[src/rtl/regfile_access_sequencer.sv]
// Sequences one request into register-file reads and an optional write, then
// holds the read results on a valid/ready response port.
module regfile_access_sequencer #(
    parameter int XLEN = 64
) (
    input  logic            clk,
    input  logic            rst,
    input  logic            req_valid,
    output logic            req_ready,
    input  logic [4:0]      req_rs1,
    input  logic [4:0]      req_rs2,
    input  logic [4:0]      req_rd,
    input  logic            req_rd_we,
    input  logic [XLEN-1:0] req_wr_data,
    output logic            rsp_valid,
    input  logic            rsp_ready,
    output logic [XLEN-1:0] rsp_rs1_data,
    output logic [XLEN-1:0] rsp_rs2_data,
    output logic            rf_cs,
    output logic            rf_we,
    output logic [4:0]      rf_addr,
    output logic [XLEN-1:0] rf_wr_data,
    input  logic [XLEN-1:0] rf_rd_data
);

    typedef enum logic [2:0] {IDLE, RD1, RD2, WR, RSP} state_t;

    state_t          state;
    logic [4:0]      cap_rs1;
    logic [4:0]      cap_rs2;
    logic [4:0]      cap_rd;
    logic            cap_rd_we;
    logic [XLEN-1:0] cap_wr_data;
    logic            do_write;

    // Writes to x0 are dropped entirely, so no WR cycle is spent on them.
    assign do_write = cap_rd_we && (cap_rd != 5'd0);

    // Register-file strobes are registered and set up on the edge entering
    // each access state, so they align exactly with RD1/RD2/WR.
    always_ff @(posedge clk or posedge rst) begin
        if (rst) begin
            state        <= IDLE;
            req_ready    <= 1'b1;
            rsp_valid    <= 1'b0;
            rsp_rs1_data <= '0;
            rsp_rs2_data <= '0;
            rf_cs        <= 1'b0;
            rf_we        <= 1'b0;
            rf_addr      <= 5'd0;
            rf_wr_data   <= '0;
            cap_rs1      <= 5'd0;
            cap_rs2      <= 5'd0;
            cap_rd       <= 5'd0;
            cap_rd_we    <= 1'b0;
            cap_wr_data  <= '0;
        end else begin
            case (state)
                IDLE: begin
                    if (req_valid && req_ready) begin
                        cap_rs1     <= req_rs1;
                        cap_rs2     <= req_rs2;
                        cap_rd      <= req_rd;
                        cap_rd_we   <= req_rd_we;
                        cap_wr_data <= req_wr_data;
                        req_ready   <= 1'b0;
                        rf_cs       <= 1'b1;
                        rf_we       <= 1'b0;
                        rf_addr     <= req_rs1;
                        state       <= RD1;
                    end
                end
                RD1: begin
                    rsp_rs1_data <= rf_rd_data;
                    if (cap_rs2 != cap_rs1) begin
                        rf_addr <= cap_rs2;
                        state   <= RD2;
                    end else begin
                        // Same source twice: one sample serves both operands.
                        rsp_rs2_data <= rf_rd_data;
                        if (do_write) begin
                            rf_we      <= 1'b1;
                            rf_addr    <= cap_rd;
                            rf_wr_data <= cap_wr_data;
                            state      <= WR;
                        end else begin
                            rf_cs     <= 1'b0;
                            rf_addr   <= 5'd0;
                            rsp_valid <= 1'b1;
                            state     <= RSP;
                        end
                    end
                end
                RD2: begin
                    rsp_rs2_data <= rf_rd_data;
                    if (do_write) begin
                        rf_we      <= 1'b1;
                        rf_addr    <= cap_rd;
                        rf_wr_data <= cap_wr_data;
                        state      <= WR;
                    end else begin
                        rf_cs     <= 1'b0;
                        rf_addr   <= 5'd0;
                        rsp_valid <= 1'b1;
                        state     <= RSP;
                    end
                end
                WR: begin
                    rf_cs      <= 1'b0;
                    rf_we      <= 1'b0;
                    rf_addr    <= 5'd0;
                    rf_wr_data <= '0;
                    rsp_valid  <= 1'b1;
                    state      <= RSP;
                end
                RSP: begin
                    if (rsp_ready) begin
                        rsp_valid <= 1'b0;
                        req_ready <= 1'b1;
                        state     <= IDLE;
                    end
                end
                default: begin
                    rf_cs     <= 1'b0;
                    rf_we     <= 1'b0;
                    rf_addr   <= 5'd0;
                    rsp_valid <= 1'b0;
                    req_ready <= 1'b1;
                    state     <= IDLE;
                end
            endcase
        end
    end

endmodule

[config.mk]
export PLATFORM = asap7
export DESIGN_NAME = regfile_access_sequencer
export DESIGN_NICKNAME = d
export VERILOG_FILES = /design/src/rtl/regfile_access_sequencer.sv
export SDC_FILE = /design/constraint.sdc
export NUM_CORES = 1
export LEC_CHECK = 0
export BUFFER_PORTS_ARGS = -buffer_cell BUFx2_ASAP7_75t_R
export CELL_PAD_IN_SITES_DETAIL_PLACEMENT = 1
export CELL_PAD_IN_SITES_GLOBAL_PLACEMENT = 2
export CORE_MARGIN = 1.2
export CORE_UTILIZATION = 39
export CORNER = TC
export CTS_CLUSTER_DIAMETER = 15
export DETAILED_ROUTE_END_ITERATION = 6
export PLACE_DENSITY = 0.94
export SYNTH_ARGS = -nofsm -noshare
export SYNTH_HDL_FRONTEND = slang
export SYNTH_SLANG_ARGS = --single-unit
[constraint.sdc]
# times in ps, capacitances in fF
create_clock -name clk -period 3250 [get_ports clk]
set_input_delay 325 -clock clk [delete_from_list [all_inputs] [get_ports clk]]
set_output_delay 325 -clock clk [all_outputs]
set_load 5 [all_outputs]
[asap7_excerpts/config.mk]
# Excerpt of asap7/config.mk
# A value set with ?= is a default, which the design's own settings replace.
export DONT_USE_CELLS          = *x1p*_ASAP7* *xp*_ASAP7*
export DONT_USE_CELLS          += SDF* ICG*
export MIN_ROUTING_LAYER       ?= M2
export MIN_CLK_ROUTING_LAYER   ?= M4
export MAX_ROUTING_LAYER       ?= M7
[asap7_excerpts/tech.lef]
# Excerpt of asap7/lef/asap7_tech_1x_201209.lef
LAYER M2
  TYPE ROUTING ;
  DIRECTION HORIZONTAL ;
  WIDTH 0.018 ;
  PITCH 0.045 0.036 ;
END M2
LAYER M3
  TYPE ROUTING ;
  DIRECTION VERTICAL ;
  PITCH 0.036 ;
  WIDTH 0.018 ;
END M3
LAYER M4
  TYPE ROUTING ;
  DIRECTION HORIZONTAL ;
  PITCH 0.048 ;
  WIDTH 0.024 ;
END M4
LAYER M5
  TYPE ROUTING ;
  DIRECTION VERTICAL ;
  PITCH 0.048 ;
  WIDTH 0.024 ;
END M5
LAYER M6
  TYPE ROUTING ;
  DIRECTION HORIZONTAL ;
  PITCH 0.064 ;
  WIDTH 0.032 ;
END M6
LAYER M7
  TYPE ROUTING ;
  DIRECTION VERTICAL ;
  PITCH 0.064 ;
  WIDTH 0.032 ;
  TYPE ROUTING ;
  DIRECTION VERTICAL ;
END M7
# Excerpt of asap7/lef/asap7sc7p5t_28_R_1x_220121a.lef
SITE asap7sc7p5t
  CLASS CORE ;
  SIZE 0.054 BY 0.270 ;
END asap7sc7p5t
[asap7_excerpts/setRC.tcl]
# Excerpt of asap7/setRC.tcl
# Resistance in kohm and capacitance in fF, per um of wire. Final timing uses extracted values instead.
set_layer_rc -layer M2 -resistance 4.62311E-02 -capacitance 1.84542E-01
set_layer_rc -layer M3 -resistance 3.63251E-02 -capacitance 1.53955E-01
set_layer_rc -layer M4 -resistance 2.03083E-02 -capacitance 1.89434E-01
set_layer_rc -layer M5 -resistance 1.93005E-02 -capacitance 1.71593E-01
set_layer_rc -layer M6 -resistance 1.18619E-02 -capacitance 1.76146E-01
set_layer_rc -layer M7 -resistance 1.25311E-02 -capacitance 1.47030E-01
set_wire_rc -signal -resistance 3.23151E-02 -capacitance 1.73323E-01
set_wire_rc -clock -resistance 5.13971E-02 -capacitance 1.44549E-01
[asap7_excerpts/cells.lib]
/* An excerpt, not the whole library; the values are those that the flow read. Cells: for some kinds
   of gate, the type with the most total area after synthesis of the first run. Some cells of the
   worst setup path after synthesis of the first run are included. Some of that path's arcs have
   their delay table, with only the index points near the path's slews and loads. Where several
   tables fit an arc's edges, the slowest sets its delay; tables that set no delay on this path are
   left out. All files have the units and conditions of the first. Everything else is left out. */
/* asap7/lib/NLDM/asap7sc7p5t_INVBUF_RVT_TT_nldm_220122.lib.gz */
library (asap7sc7p5t_INVBUF_RVT_TT_nldm_211120) {
  delay_model : table_lookup;
  capacitive_load_unit (1,ff);
  leakage_power_unit : "1pW";
  time_unit : "1ps";
  voltage_unit : "1V";
  nom_temperature : 25;
  nom_voltage : 0.7;
  operating_conditions (PVT_0P7V_25C) {
    process : 1;
    temperature : 25;
    voltage : 0.7;
  }
  lu_table_template (delay_template_7x7_x1) {
    variable_1 : input_net_transition;
    variable_2 : total_output_net_capacitance;
  }
  cell (BUFx3_ASAP7_75t_R) {
    area : 0.08748;
    pin (Y) {
      direction : output;
      function : "A";
      timing () {
        related_pin : "A";
        timing_sense : positive_unate;
        timing_type : combinational;
        cell_fall (delay_template_7x7_x1) {
          index_1 ("10, 20");
          index_2 ("5.76, 11.52");
          values ( \
            "24.3236, 30.9962", \
            "27.9728, 34.4761" \
          );
        }
      }
    }
    pin (A) {
      direction : input;
      capacitance : 0.62959;
    }
  }
  cell (INVx1_ASAP7_75t_R) {
    area : 0.04374;
    leakage_power () {
      value : 51.1588;
    }
    pin (Y) {
      direction : output;
      function : "!A";
      timing () {
        related_pin : "A";
        timing_sense : negative_unate;
        timing_type : combinational;
        cell_fall (delay_template_7x7_x1) {
          index_1 ("5, 10, 20");
          index_2 ("0.72, 1.44, 2.88");
          values ( \
            "6.00518, 8.39622, 13.0781", \
            "7.71302, 10.1596, 14.8368", \
            "10.1061, 13.3743, 18.4017" \
          );
        }
      }
    }
    pin (A) {
      direction : input;
      capacitance : 0.619928;
    }
  }
}
/* asap7/lib/NLDM/asap7sc7p5t_OA_RVT_TT_nldm_211120.lib.gz */
library (asap7sc7p5t_OA_RVT_TT_nldm_211120) {
  lu_table_template (delay_template_7x7_x1) {
    variable_1 : input_net_transition;
    variable_2 : total_output_net_capacitance;
  }
  cell (OA21x2_ASAP7_75t_R) {
    area : 0.10206;
    leakage_power () {
      value : 177.822;
    }
    pin (Y) {
      direction : output;
      function : "(A1 * B) + (A2 * B)";
      timing () {
        related_pin : "B";
        timing_sense : positive_unate;
        timing_type : combinational;
        when : "(A1 * !A2)";
        cell_rise (delay_template_7x7_x1) {
          index_1 ("10, 20, 40, 80");
          index_2 ("1.44, 2.88");
          values ( \
            "22.9436, 26.6196", \
            "25.2324, 28.9025", \
            "29.2952, 33.0099", \
            "35.3927, 39.2085" \
          );
        }
      }
    }
    pin (A1) {
      direction : input;
      capacitance : 0.554684;
    }
    pin (A2) {
      direction : input;
      capacitance : 0.584891;
    }
    pin (B) {
      direction : input;
      capacitance : 0.572654;
    }
  }
}
/* asap7/lib/NLDM/asap7sc7p5t_SEQ_RVT_TT_nldm_220123.lib */
library (asap7sc7p5t_SEQ_RVT_TT_nldm_220123) {
  cell (DFFASRHQNx1_ASAP7_75t_R) {
    area : 0.37908;
    leakage_power () {
      value : 288.555;
    }
    pin (QN) {
      direction : output;
      function : "IQN";
    }
    pin (CLK) {
      direction : input;
      capacitance : 0.462899;
    }
    pin (D) {
      direction : input;
      capacitance : 0.561679;
    }
    pin (RESETN) {
      direction : input;
      capacitance : 0.73979;
    }
    pin (SETN) {
      direction : input;
      capacitance : 1.07945;
    }
    ff (IQN,IQNN) {
      clear : "!SETN";
      clocked_on : "CLK";
      next_state : "!D";
      preset : "!RESETN";
    }
  }
}
/* asap7/lib/NLDM/asap7sc7p5t_SIMPLE_RVT_TT_nldm_211120.lib.gz */
library (asap7sc7p5t_SIMPLE_RVT_TT_nldm_211120) {
  lu_table_template (delay_template_7x7_x1) {
    variable_1 : input_net_transition;
    variable_2 : total_output_net_capacitance;
  }
  cell (OR2x2_ASAP7_75t_R) {
    area : 0.08748;
    pin (Y) {
      direction : output;
      function : "(A) + (B)";
      timing () {
        related_pin : "B";
        timing_sense : positive_unate;
        timing_type : combinational;
        cell_fall (delay_template_7x7_x1) {
          index_1 ("20, 40, 80");
          index_2 ("1.44, 2.88");
          values ( \
            "27.3217, 30.7461", \
            "33.2661, 36.7419", \
            "41.655, 45.286" \
          );
        }
      }
    }
    pin (A) {
      direction : input;
      capacitance : 0.506717;
    }
    pin (B) {
      direction : input;
      capacitance : 0.520764;
    }
  }
}
# Use of the excerpt's cells after synthesis of the first run
[synth_cell_usage] cell_type="DFFASRHQNx1" n=284 area_um2=107.659
[synth_cell_usage] cell_type="OA21x2" n=145 area_um2=14.799
[synth_cell_usage] cell_type="INVx1" n=209 area_um2=9.142
[synth_cell_usage] cell_type="OR2x2" n=67 area_um2=5.861
[synth_cell_usage] cell_type="BUFx3" n=21 area_um2=1.837
[synth_cell_usage] cell_type="other types (28)" n=458 area_um2=45.154
[synth_cell_usage] cell_type="total" n=1184 area_um2=184.452

# Cell delays on the worst setup path before layout of the first run
# Ideal clock, no wire load.
[synth_launch] kind="input to register" port_arrival_ps=325.0
[synth_arcs] cell_type="INVx1" pins="A to Y" edge_in_out="rise to fall" input_transition_ps=0.0 fanout=1 load_fF=0.55 cell_delay_ps=3.8 t_out_ps=328.8
[synth_arcs] cell_type="OR3x1" pins="C to Y" edge_in_out="fall to fall" input_transition_ps=4.7 fanout=1 load_fF=0.63 cell_delay_ps=27.4 t_out_ps=356.2
[synth_arcs] cell_type="BUFx3" pins="A to Y" edge_in_out="fall to fall" input_transition_ps=11.5 fanout=10 load_fF=7.04 cell_delay_ps=26.4 t_out_ps=382.6
[synth_arcs] cell_type="OR2x2" pins="B to Y" edge_in_out="fall to fall" input_transition_ps=20.2 fanout=3 load_fF=2.37 cell_delay_ps=29.6 t_out_ps=412.2
[synth_arcs] cell_type="BUFx6f" pins="A to Y" edge_in_out="fall to fall" input_transition_ps=14.5 fanout=10 load_fF=10.31 cell_delay_ps=24.5 t_out_ps=436.7
[synth_arcs] cell_type="BUFx6f" pins="A to Y" edge_in_out="fall to fall" input_transition_ps=16.4 fanout=10 load_fF=9.90 cell_delay_ps=24.9 t_out_ps=461.6
[synth_arcs] cell_type="NAND2x1" pins="B to Y" edge_in_out="fall to rise" input_transition_ps=16.0 fanout=1 load_fF=0.57 cell_delay_ps=11.4 t_out_ps=473.0
[synth_arcs] cell_type="OA21x2" pins="B to Y" edge_in_out="rise to rise" input_transition_ps=20.3 fanout=1 load_fF=0.56 cell_delay_ps=23.1 t_out_ps=496.0
[synth_path_end] arrival_ps=496.0 t_required_ps=3231.2 setup_slack_ps=2735.1

==> results.yml, run 1 <==
run_status:
  status: "complete, but fails checks"
  violations: "max-slew violations"
clock_network:
  cts_tree: "done"
  cts_resized: 0
  cts_setup_buffers: 0
  clkTransAtPathRegs_ps: 16
  cts_num_sinks: 284
  clock_latency_ps: 86
  clock-root-buffer: "BUFx8"
  numCtsBuffers: 17
  cts_buffer_depth: 3
  hold_buffers: 0
  cts.htree.levels: 1
floorplanning:
  die-area_um2: 583
  top_level_ports: 349
  fp.coreArea_um2: 462
  die_x_um: 24.1
  start_util_pct: 39.9
  rows: 79
  fp.dieH_um: 24.1
yosys:
  synth_area_per_cell_um2: 0.156
  async_flop_share_pct: 100
  ys_warn_count: 1
  yosysTopAreaCellShare_pct: 58.4
  synth.distinct_cells: 33
  netlist_area_um2: 184
  syn_inst: 1184
  netlist_top_cells_area: "DFFASRHQNx1 (58%), OA21x2 (8.0%), INVx1 (5.0%)"
  ys_ff_latch: 284
  yosysTopAreaCell: "DFFASRHQNx1"
  seq_area_frac_synth_pct: 58.4
  synth_ff_type: "DFFASRHQNx1"
grt:
  track_usage_pct: 9.10
  grt_pass1_wl_um: 6920
  grt_max_degree: 102
  grt-ovfl-total: 0
  grt_pass1_vias: 12300
route:
  wl_per_cell_um: 2.31
  dr.pass1.iters: 4
  postRouteAntennaNets: 0
  vias_per_cell: 6.47
  finalWirelength_um: 4490
  vias: 12600
  first_iter_violations: 277
  drc: 0
power:
  p_leak_nw: 147
  power_density_mw_per_mm2: 2640
  vdd_drop_max_mv: 1.25
placement:
  placed_area_um2: 221
  io_buffers: 348
  gp_congestion: 0.569
  dp_slack_ps: 2442
  place_inst: 1915
  dpl.hpwl_um: 3310
timing:
  skew_ps: 8.23
  maxSlewViolCount: 46
  setup_violations: 0
  period_needed_ps: 746
  period_share_pct: 23.0
  layout_setup_ws_ps: 2504
  rsz0062_at_grt: "false"
  worst_pin_slew_ps: 371
  fin_setup_tns_ps: 0
  max_freq_ghz: 1.34
  finalHoldViolCount: 0
  max-slew-margin-rel_pct: -15.8
final_layout:
  final_cells: 1944
  ff_latch_area_um2: 108
  fill_cells: 3091
  syn2layout_area_growth_pct: 23.3
  finalInstanceArea_um2: 227
  drive_gt1_share_pct: 35.1
  nets: 1924
  antenna_cells: 0
  fin_util_pct: 49.2
  multi_input_area_um2: 59.9
worst_setup_path:
  cp.arrival_ps: 808
  required_ps: 3311
  crit_path_end_kind: "flop"
  path_class: "input pin to flop"
  crit_path_max_fanout: 69
  setup.worst_path.start_class: "input pin"
flow_run:
  maxCapViolCount: 0
worst_hold_path:
  hold_class: "flop to flop"
==> layer usage <==
layer	global-route usage, %	wire length [um]	up-vias
M2	19.2	1540	7001
M5	4.28	369	2
M6	0	0	0
M1	-	-	4588
M3	18.1	2140	721
M4	3.38	444	271
M7	0	0	-
==> through the flow <==
stage / hold slack [ps] / total power [mW]
2_1_floorplan: 54.8 / 0.472
3_3_place_gp: 56.3 / 0.522
3_5_place_dp: 56.7 / 0.527
4_1_cts: 56.2 / 0.605
5_1_grt: 57.0 / 0.623
6_report: 55.7 / 0.601
==> kinds of logic (layout without fill, tap and decap cells) <==
group	Yosys count	after routing	share of synthesized area, %
xor gates and xnor gates	12	12	1.05
buffers and inverters	282	601	9.15
other	1	284	0.0237
and+or+nand+nor	302	302	14.4
DFF	284	284	58.4
AOI/OAI and AO/OA	303	303	17.0
==> where the power goes <==
group / switching [mW] / leakage [nW] / internal [mW]
sequential: 0.0357 / 51.3 / 0.182
combinational: 0.177 / 85.5 / 0.128
clock: 0.0353 / 10.3 / 0.0431
==> synth_stat cells, types with 7 or more instances <==
library cell,count
DFFASRHQNx1,284
INVx1,209
OA21x2,145
NAND2x1,79
OR3x1,76
AO21x1,71
OAI21x1,69
OR2x2,67
NOR2x1,65
BUFx2,23
BUFx3,21
BUFx6f,18
AOI21x1,7
==> registers in the layout (all words and copies together), names as in the netlist, 3 cells and up <==
register      count
cap_rs1           5
cap_rd            5
rsp_rs2_data     64
rsp_rs1_data     64
rf_wr_data       64
cap_wr_data      64
state             3
rf_addr           5
cap_rs2           5
==> worst max-delay path, cell delays in order <==
cell	delay (ps)
BUFx2	15
INVx1	8
OR3x1	44
OR2x2	95
BUFx3	98
BUFx3	120
OA21x2	49
==> area by class of cell <==
| type | instances | share of cell area [%] |
|---|---|---|
| flip-flops and latches | 284 | 47.3 |
| inverters | 211 | 4.09 |
| multi-input cells | 617 | 26.3 |
| well taps | 158 | 2.03 |
| tie cells | 284 | 5.46 |
| clock buffers | 29 | 3.00 |
| repair buffers | 361 | 11.7 |
==> layout by cell type (no fill, tap or decap) <==
cell type,Yosys,layout
OR4x1,1,1
AO32x2,0,1
XNOR2x2,5,5
AO22x2,1,1
BUFx6f,18,3
XNOR2x1,1,1
NAND2x1,79,79
AND3x2,1,1
AND4x1,1,1
OA22x2,1,1
BUFx2,23,352
AO22x1,1,1
INVx2,2,2
TIEHIx1,1,284
AND5x1,2,2
XOR2x2,6,6
BUFx10,0,4
OAI21x1,69,69
AO32x1,3,2
OA211x2,1,1
AND3x1,2,2
INVx1,209,208
AOI22x1,4,4
DFFASRHQNx1,284,284
BUFx3,21,10
BUFx16f,0,14
OA21x2,145,145
INVx4,0,1
OR2x2,67,67
OR3x1,76,76
NOR2x1,65,65
AO21x1,71,71
AND2x2,6,6
BUFx8,0,7
AOI21x1,7,7
OR5x1,2,2
==> path summary, 6_finish.rpt <==
kind                                      from                to  cells past startpoint  slack, ps
worst max-delay path                 req_valid   cap_wr_data[28]                      7       2504
max in group asynchronous                  rst    rf_wr_data[63]                      4       2660
worst min-delay path            rf_wr_data[55]    rf_wr_data[55]                      1         56
worst min register to register  rf_wr_data[55]    rf_wr_data[55]                      1         56
worst max register to register        state[2]   cap_wr_data[28]                      6       2646
min in group asynchronous                  rst  rsp_rs1_data[23]                      2        286
Power figures use the tool's default switching activity.
==> inputs of run 2 (changes only) <==
- CORE_UTILIZATION: 39 -> 33
- PLACE_DENSITY: 0.94 -> 0.85
- clock period: 3250 -> 625 ps (I/O delays scaled with it)
==> run 2 against run 1 <==
  * The flow now finishes without violations
  * Global-route usage is 0.79 points lower
  * Sequential power grew to 5.2 times the previous value
  * Sequential cell count stayed put
  * Die area is 16% higher
  * Sequential share of layout area is 2.2 points lower
  * Count of clock-buffer cells in the layout is 5 lower
  * Final area is 5.0% higher
  * Critical path depth stayed put
  * Clock skew is 1.5 ps higher
  * Register-to-register slack worse by 2500 ps
  * Cell count is 8.2% higher
  * Critical path type is now flop to flop
  * Critical endpoint is now rf_wr_data[1]
==> results.yml, run 2 (same netlist as run 1, synthesis figures left out) <==
run_status:
  status: "finished, final reports clean"
route:
  top_layer: "M5"
  routed-wl-m4_um: 362
  vias_per_cell: 6.34
  vias: 13300
  m2_length_um: 1710
  drc: 0
  wl_per_cell_um: 2.26
  first_iter_violations: 231
  dr_wl_m3_um: 2400
  postRouteAntennaNets: 0
  dr.pass1.iters: 4
  finalWirelength_um: 4750
grt:
  grt_pass1_wl_um: 7280
  grt_max_degree: 112
  track_usage_pct: 8.31
  grt_pass1_vias: 13000
  grt-ovfl-total: 0
worst_setup_path:
  r2r_slack_ps: 191
  path_buf_inv: 3
  cp_top_family: "buffers and inverters"
  max_stage_delay_ps: 91
  worst_path_max_delay_cell: "DFFASRHQNx1"
  r2r-end: "rf_wr_data[1]"
  crit_path_end_kind: "flop"
  cp.arrival_ps: 493
  worstPathCellList: "INVx2 -> AND3x2 -> BUFx3 -> AND2x2 -> AOI21x1 -> BUFx6f -> OAI21x1"
  required_ps: 684
  path_class: "flop to flop"
  cp.depth: 7
  crit_path_max_fanout: 65
  r2r_start: "state[0]"
  setup.worst_path.start_class: "flop"
  r2r_cells: 7
clock_network:
  cts_resized: 0
  clock_latency_ps: 89
  clock-root-buffer: "BUFx8"
  clkTransAtPathRegs_ps: 18
  cts_num_sinks: 284
  cts_buffer_depth: 3
  numCtsBuffers: 17
  cts_tree: "done"
  cts.htree.levels: 1
  cts_setup_buffers: 0
timing:
  rsz0062_at_grt: "false"
  setup_violations: 0
  maxSlewViolCount: 0
  max-slew-margin-rel_pct: 36.4
  period_needed_ps: 434
  finalHoldViolCount: 0
  fin_setup_tns_ps: 0
  period_share_pct: 69.4
  worst_pin_slew_ps: 204
  skew_ps: 9.73
  max_freq_ghz: 2.30
power:
  power_density_mw_per_mm2: 13100
  vdd_drop_max_mv: 3.97
  p_leak_nw: 158
final_layout:
  drive_gt1_share_pct: 39.9
  final_common_cell: "BUFx2"
  nets: 2069
  fin_util_pct: 43.1
  antenna_cells: 0
  syn2layout_area_growth_pct: 29.4
  layout_common_cells: "BUFx2 (494), DFFASRHQNx1 (284), TIEHIx1 (284)"
floorplanning:
  top_level_ports: 349
  rows: 87
  die-area_um2: 678
  start_util_pct: 33.3
  die_x_um: 26.0
  fp.coreArea_um2: 554
  fp.dieH_um: 26.0
placement:
  gp_congestion: 0.557
  io_buffers: 348
  dpl.hpwl_um: 3370
worst_hold_path:
  worstHoldStart: "rf_rd_data[5]"
  min_to: "rsp_rs2_data[5]"
  whs_path_depth: 3
  hold_class: "input pin to flop"
flow_run:
  maxCapViolCount: 0
-- run 2: cell types whose count changed in the layout (fill, tap and decap cells not counted) --
cell / previous run / this run
BUFx3: 10 / 7
INVx4: 1 / 2
BUFx6f: 3 / 6
BUFx8: 7 / 4
BUFx24: 0 / 1
INVx8: 0 / 2
BUFx2: 352 / 494
-- run 2: report_power, final --
| group | internal (mW) | switching (mW) |
|---|---|---|
| registers | 0.946 | 0.184 |
| logic | 0.671 | 0.935 |
| clock network | 0.203 | 0.191 |
-- run 2: through the flow --
| step | instances | instance area (um^2) | hold WS (ps) | total power [mW] | worst slack, ps |
|---|---|---|---|---|---|
| floorplan | 1467 | 197 | 54.8 | 2.45 | 21.9 |
| global placement | 1932 | 221 | 56.4 | 2.72 | 215 |
| detailed placement | 1932 | 221 | 56.8 | 2.74 | 206 |
| CTS | 2101 | 238 | 3.37 | 3.15 | 197 |
| global route | 2103 | 239 | 6.75 | 3.25 | 171 |
| finish | 2103 | 239 | 9.66 | 3.13 | 191 |
-- run 2: area by class of cell --
type	count	area [um^2]
Fill cell	3467	316
Tap cell	174	5.07
Clock inverter	3	0.321
Tie cell	284	12.4
Timing Repair Buffer	506	37.9
Clock buffer	24	6.02
Sequential cell	284	108
Multi-Input combinational cell	617	59.9
Inverter	211	9.36
-- run 2: tightest hold or removal path, cell delays in order --
cell and delay, ps:
BUFx2 15, BUFx2 18, AO21x1 20
-- run 2: worst max path at each step --
stage	from	to	slack (ps)
2_1_floorplan	rst	req_ready	22
3_3_place_gp	state[2]	cap_wr_data[28]	215
3_5_place_dp	state[2]	cap_wr_data[20]	206
4_1_cts	state[0]	rf_wr_data[44]	197
5_1_grt	state[0]	rf_wr_data[44]	171
6_report	state[0]	rf_wr_data[1]	191
-- run 2: per-layer routing --
metal	track usage, %	up-vias
M1	-	4876
M2	17.8	7470
M3	17.9	717
M4	2.22	264
M5	2.60	0
M6	0	0
M7	0	-
-- run 2: repair_timing --
item,CTS,global route
hold buffers,142,1
endpoints found under the setup margin,0,0
endpoints found under the hold margin,143,2
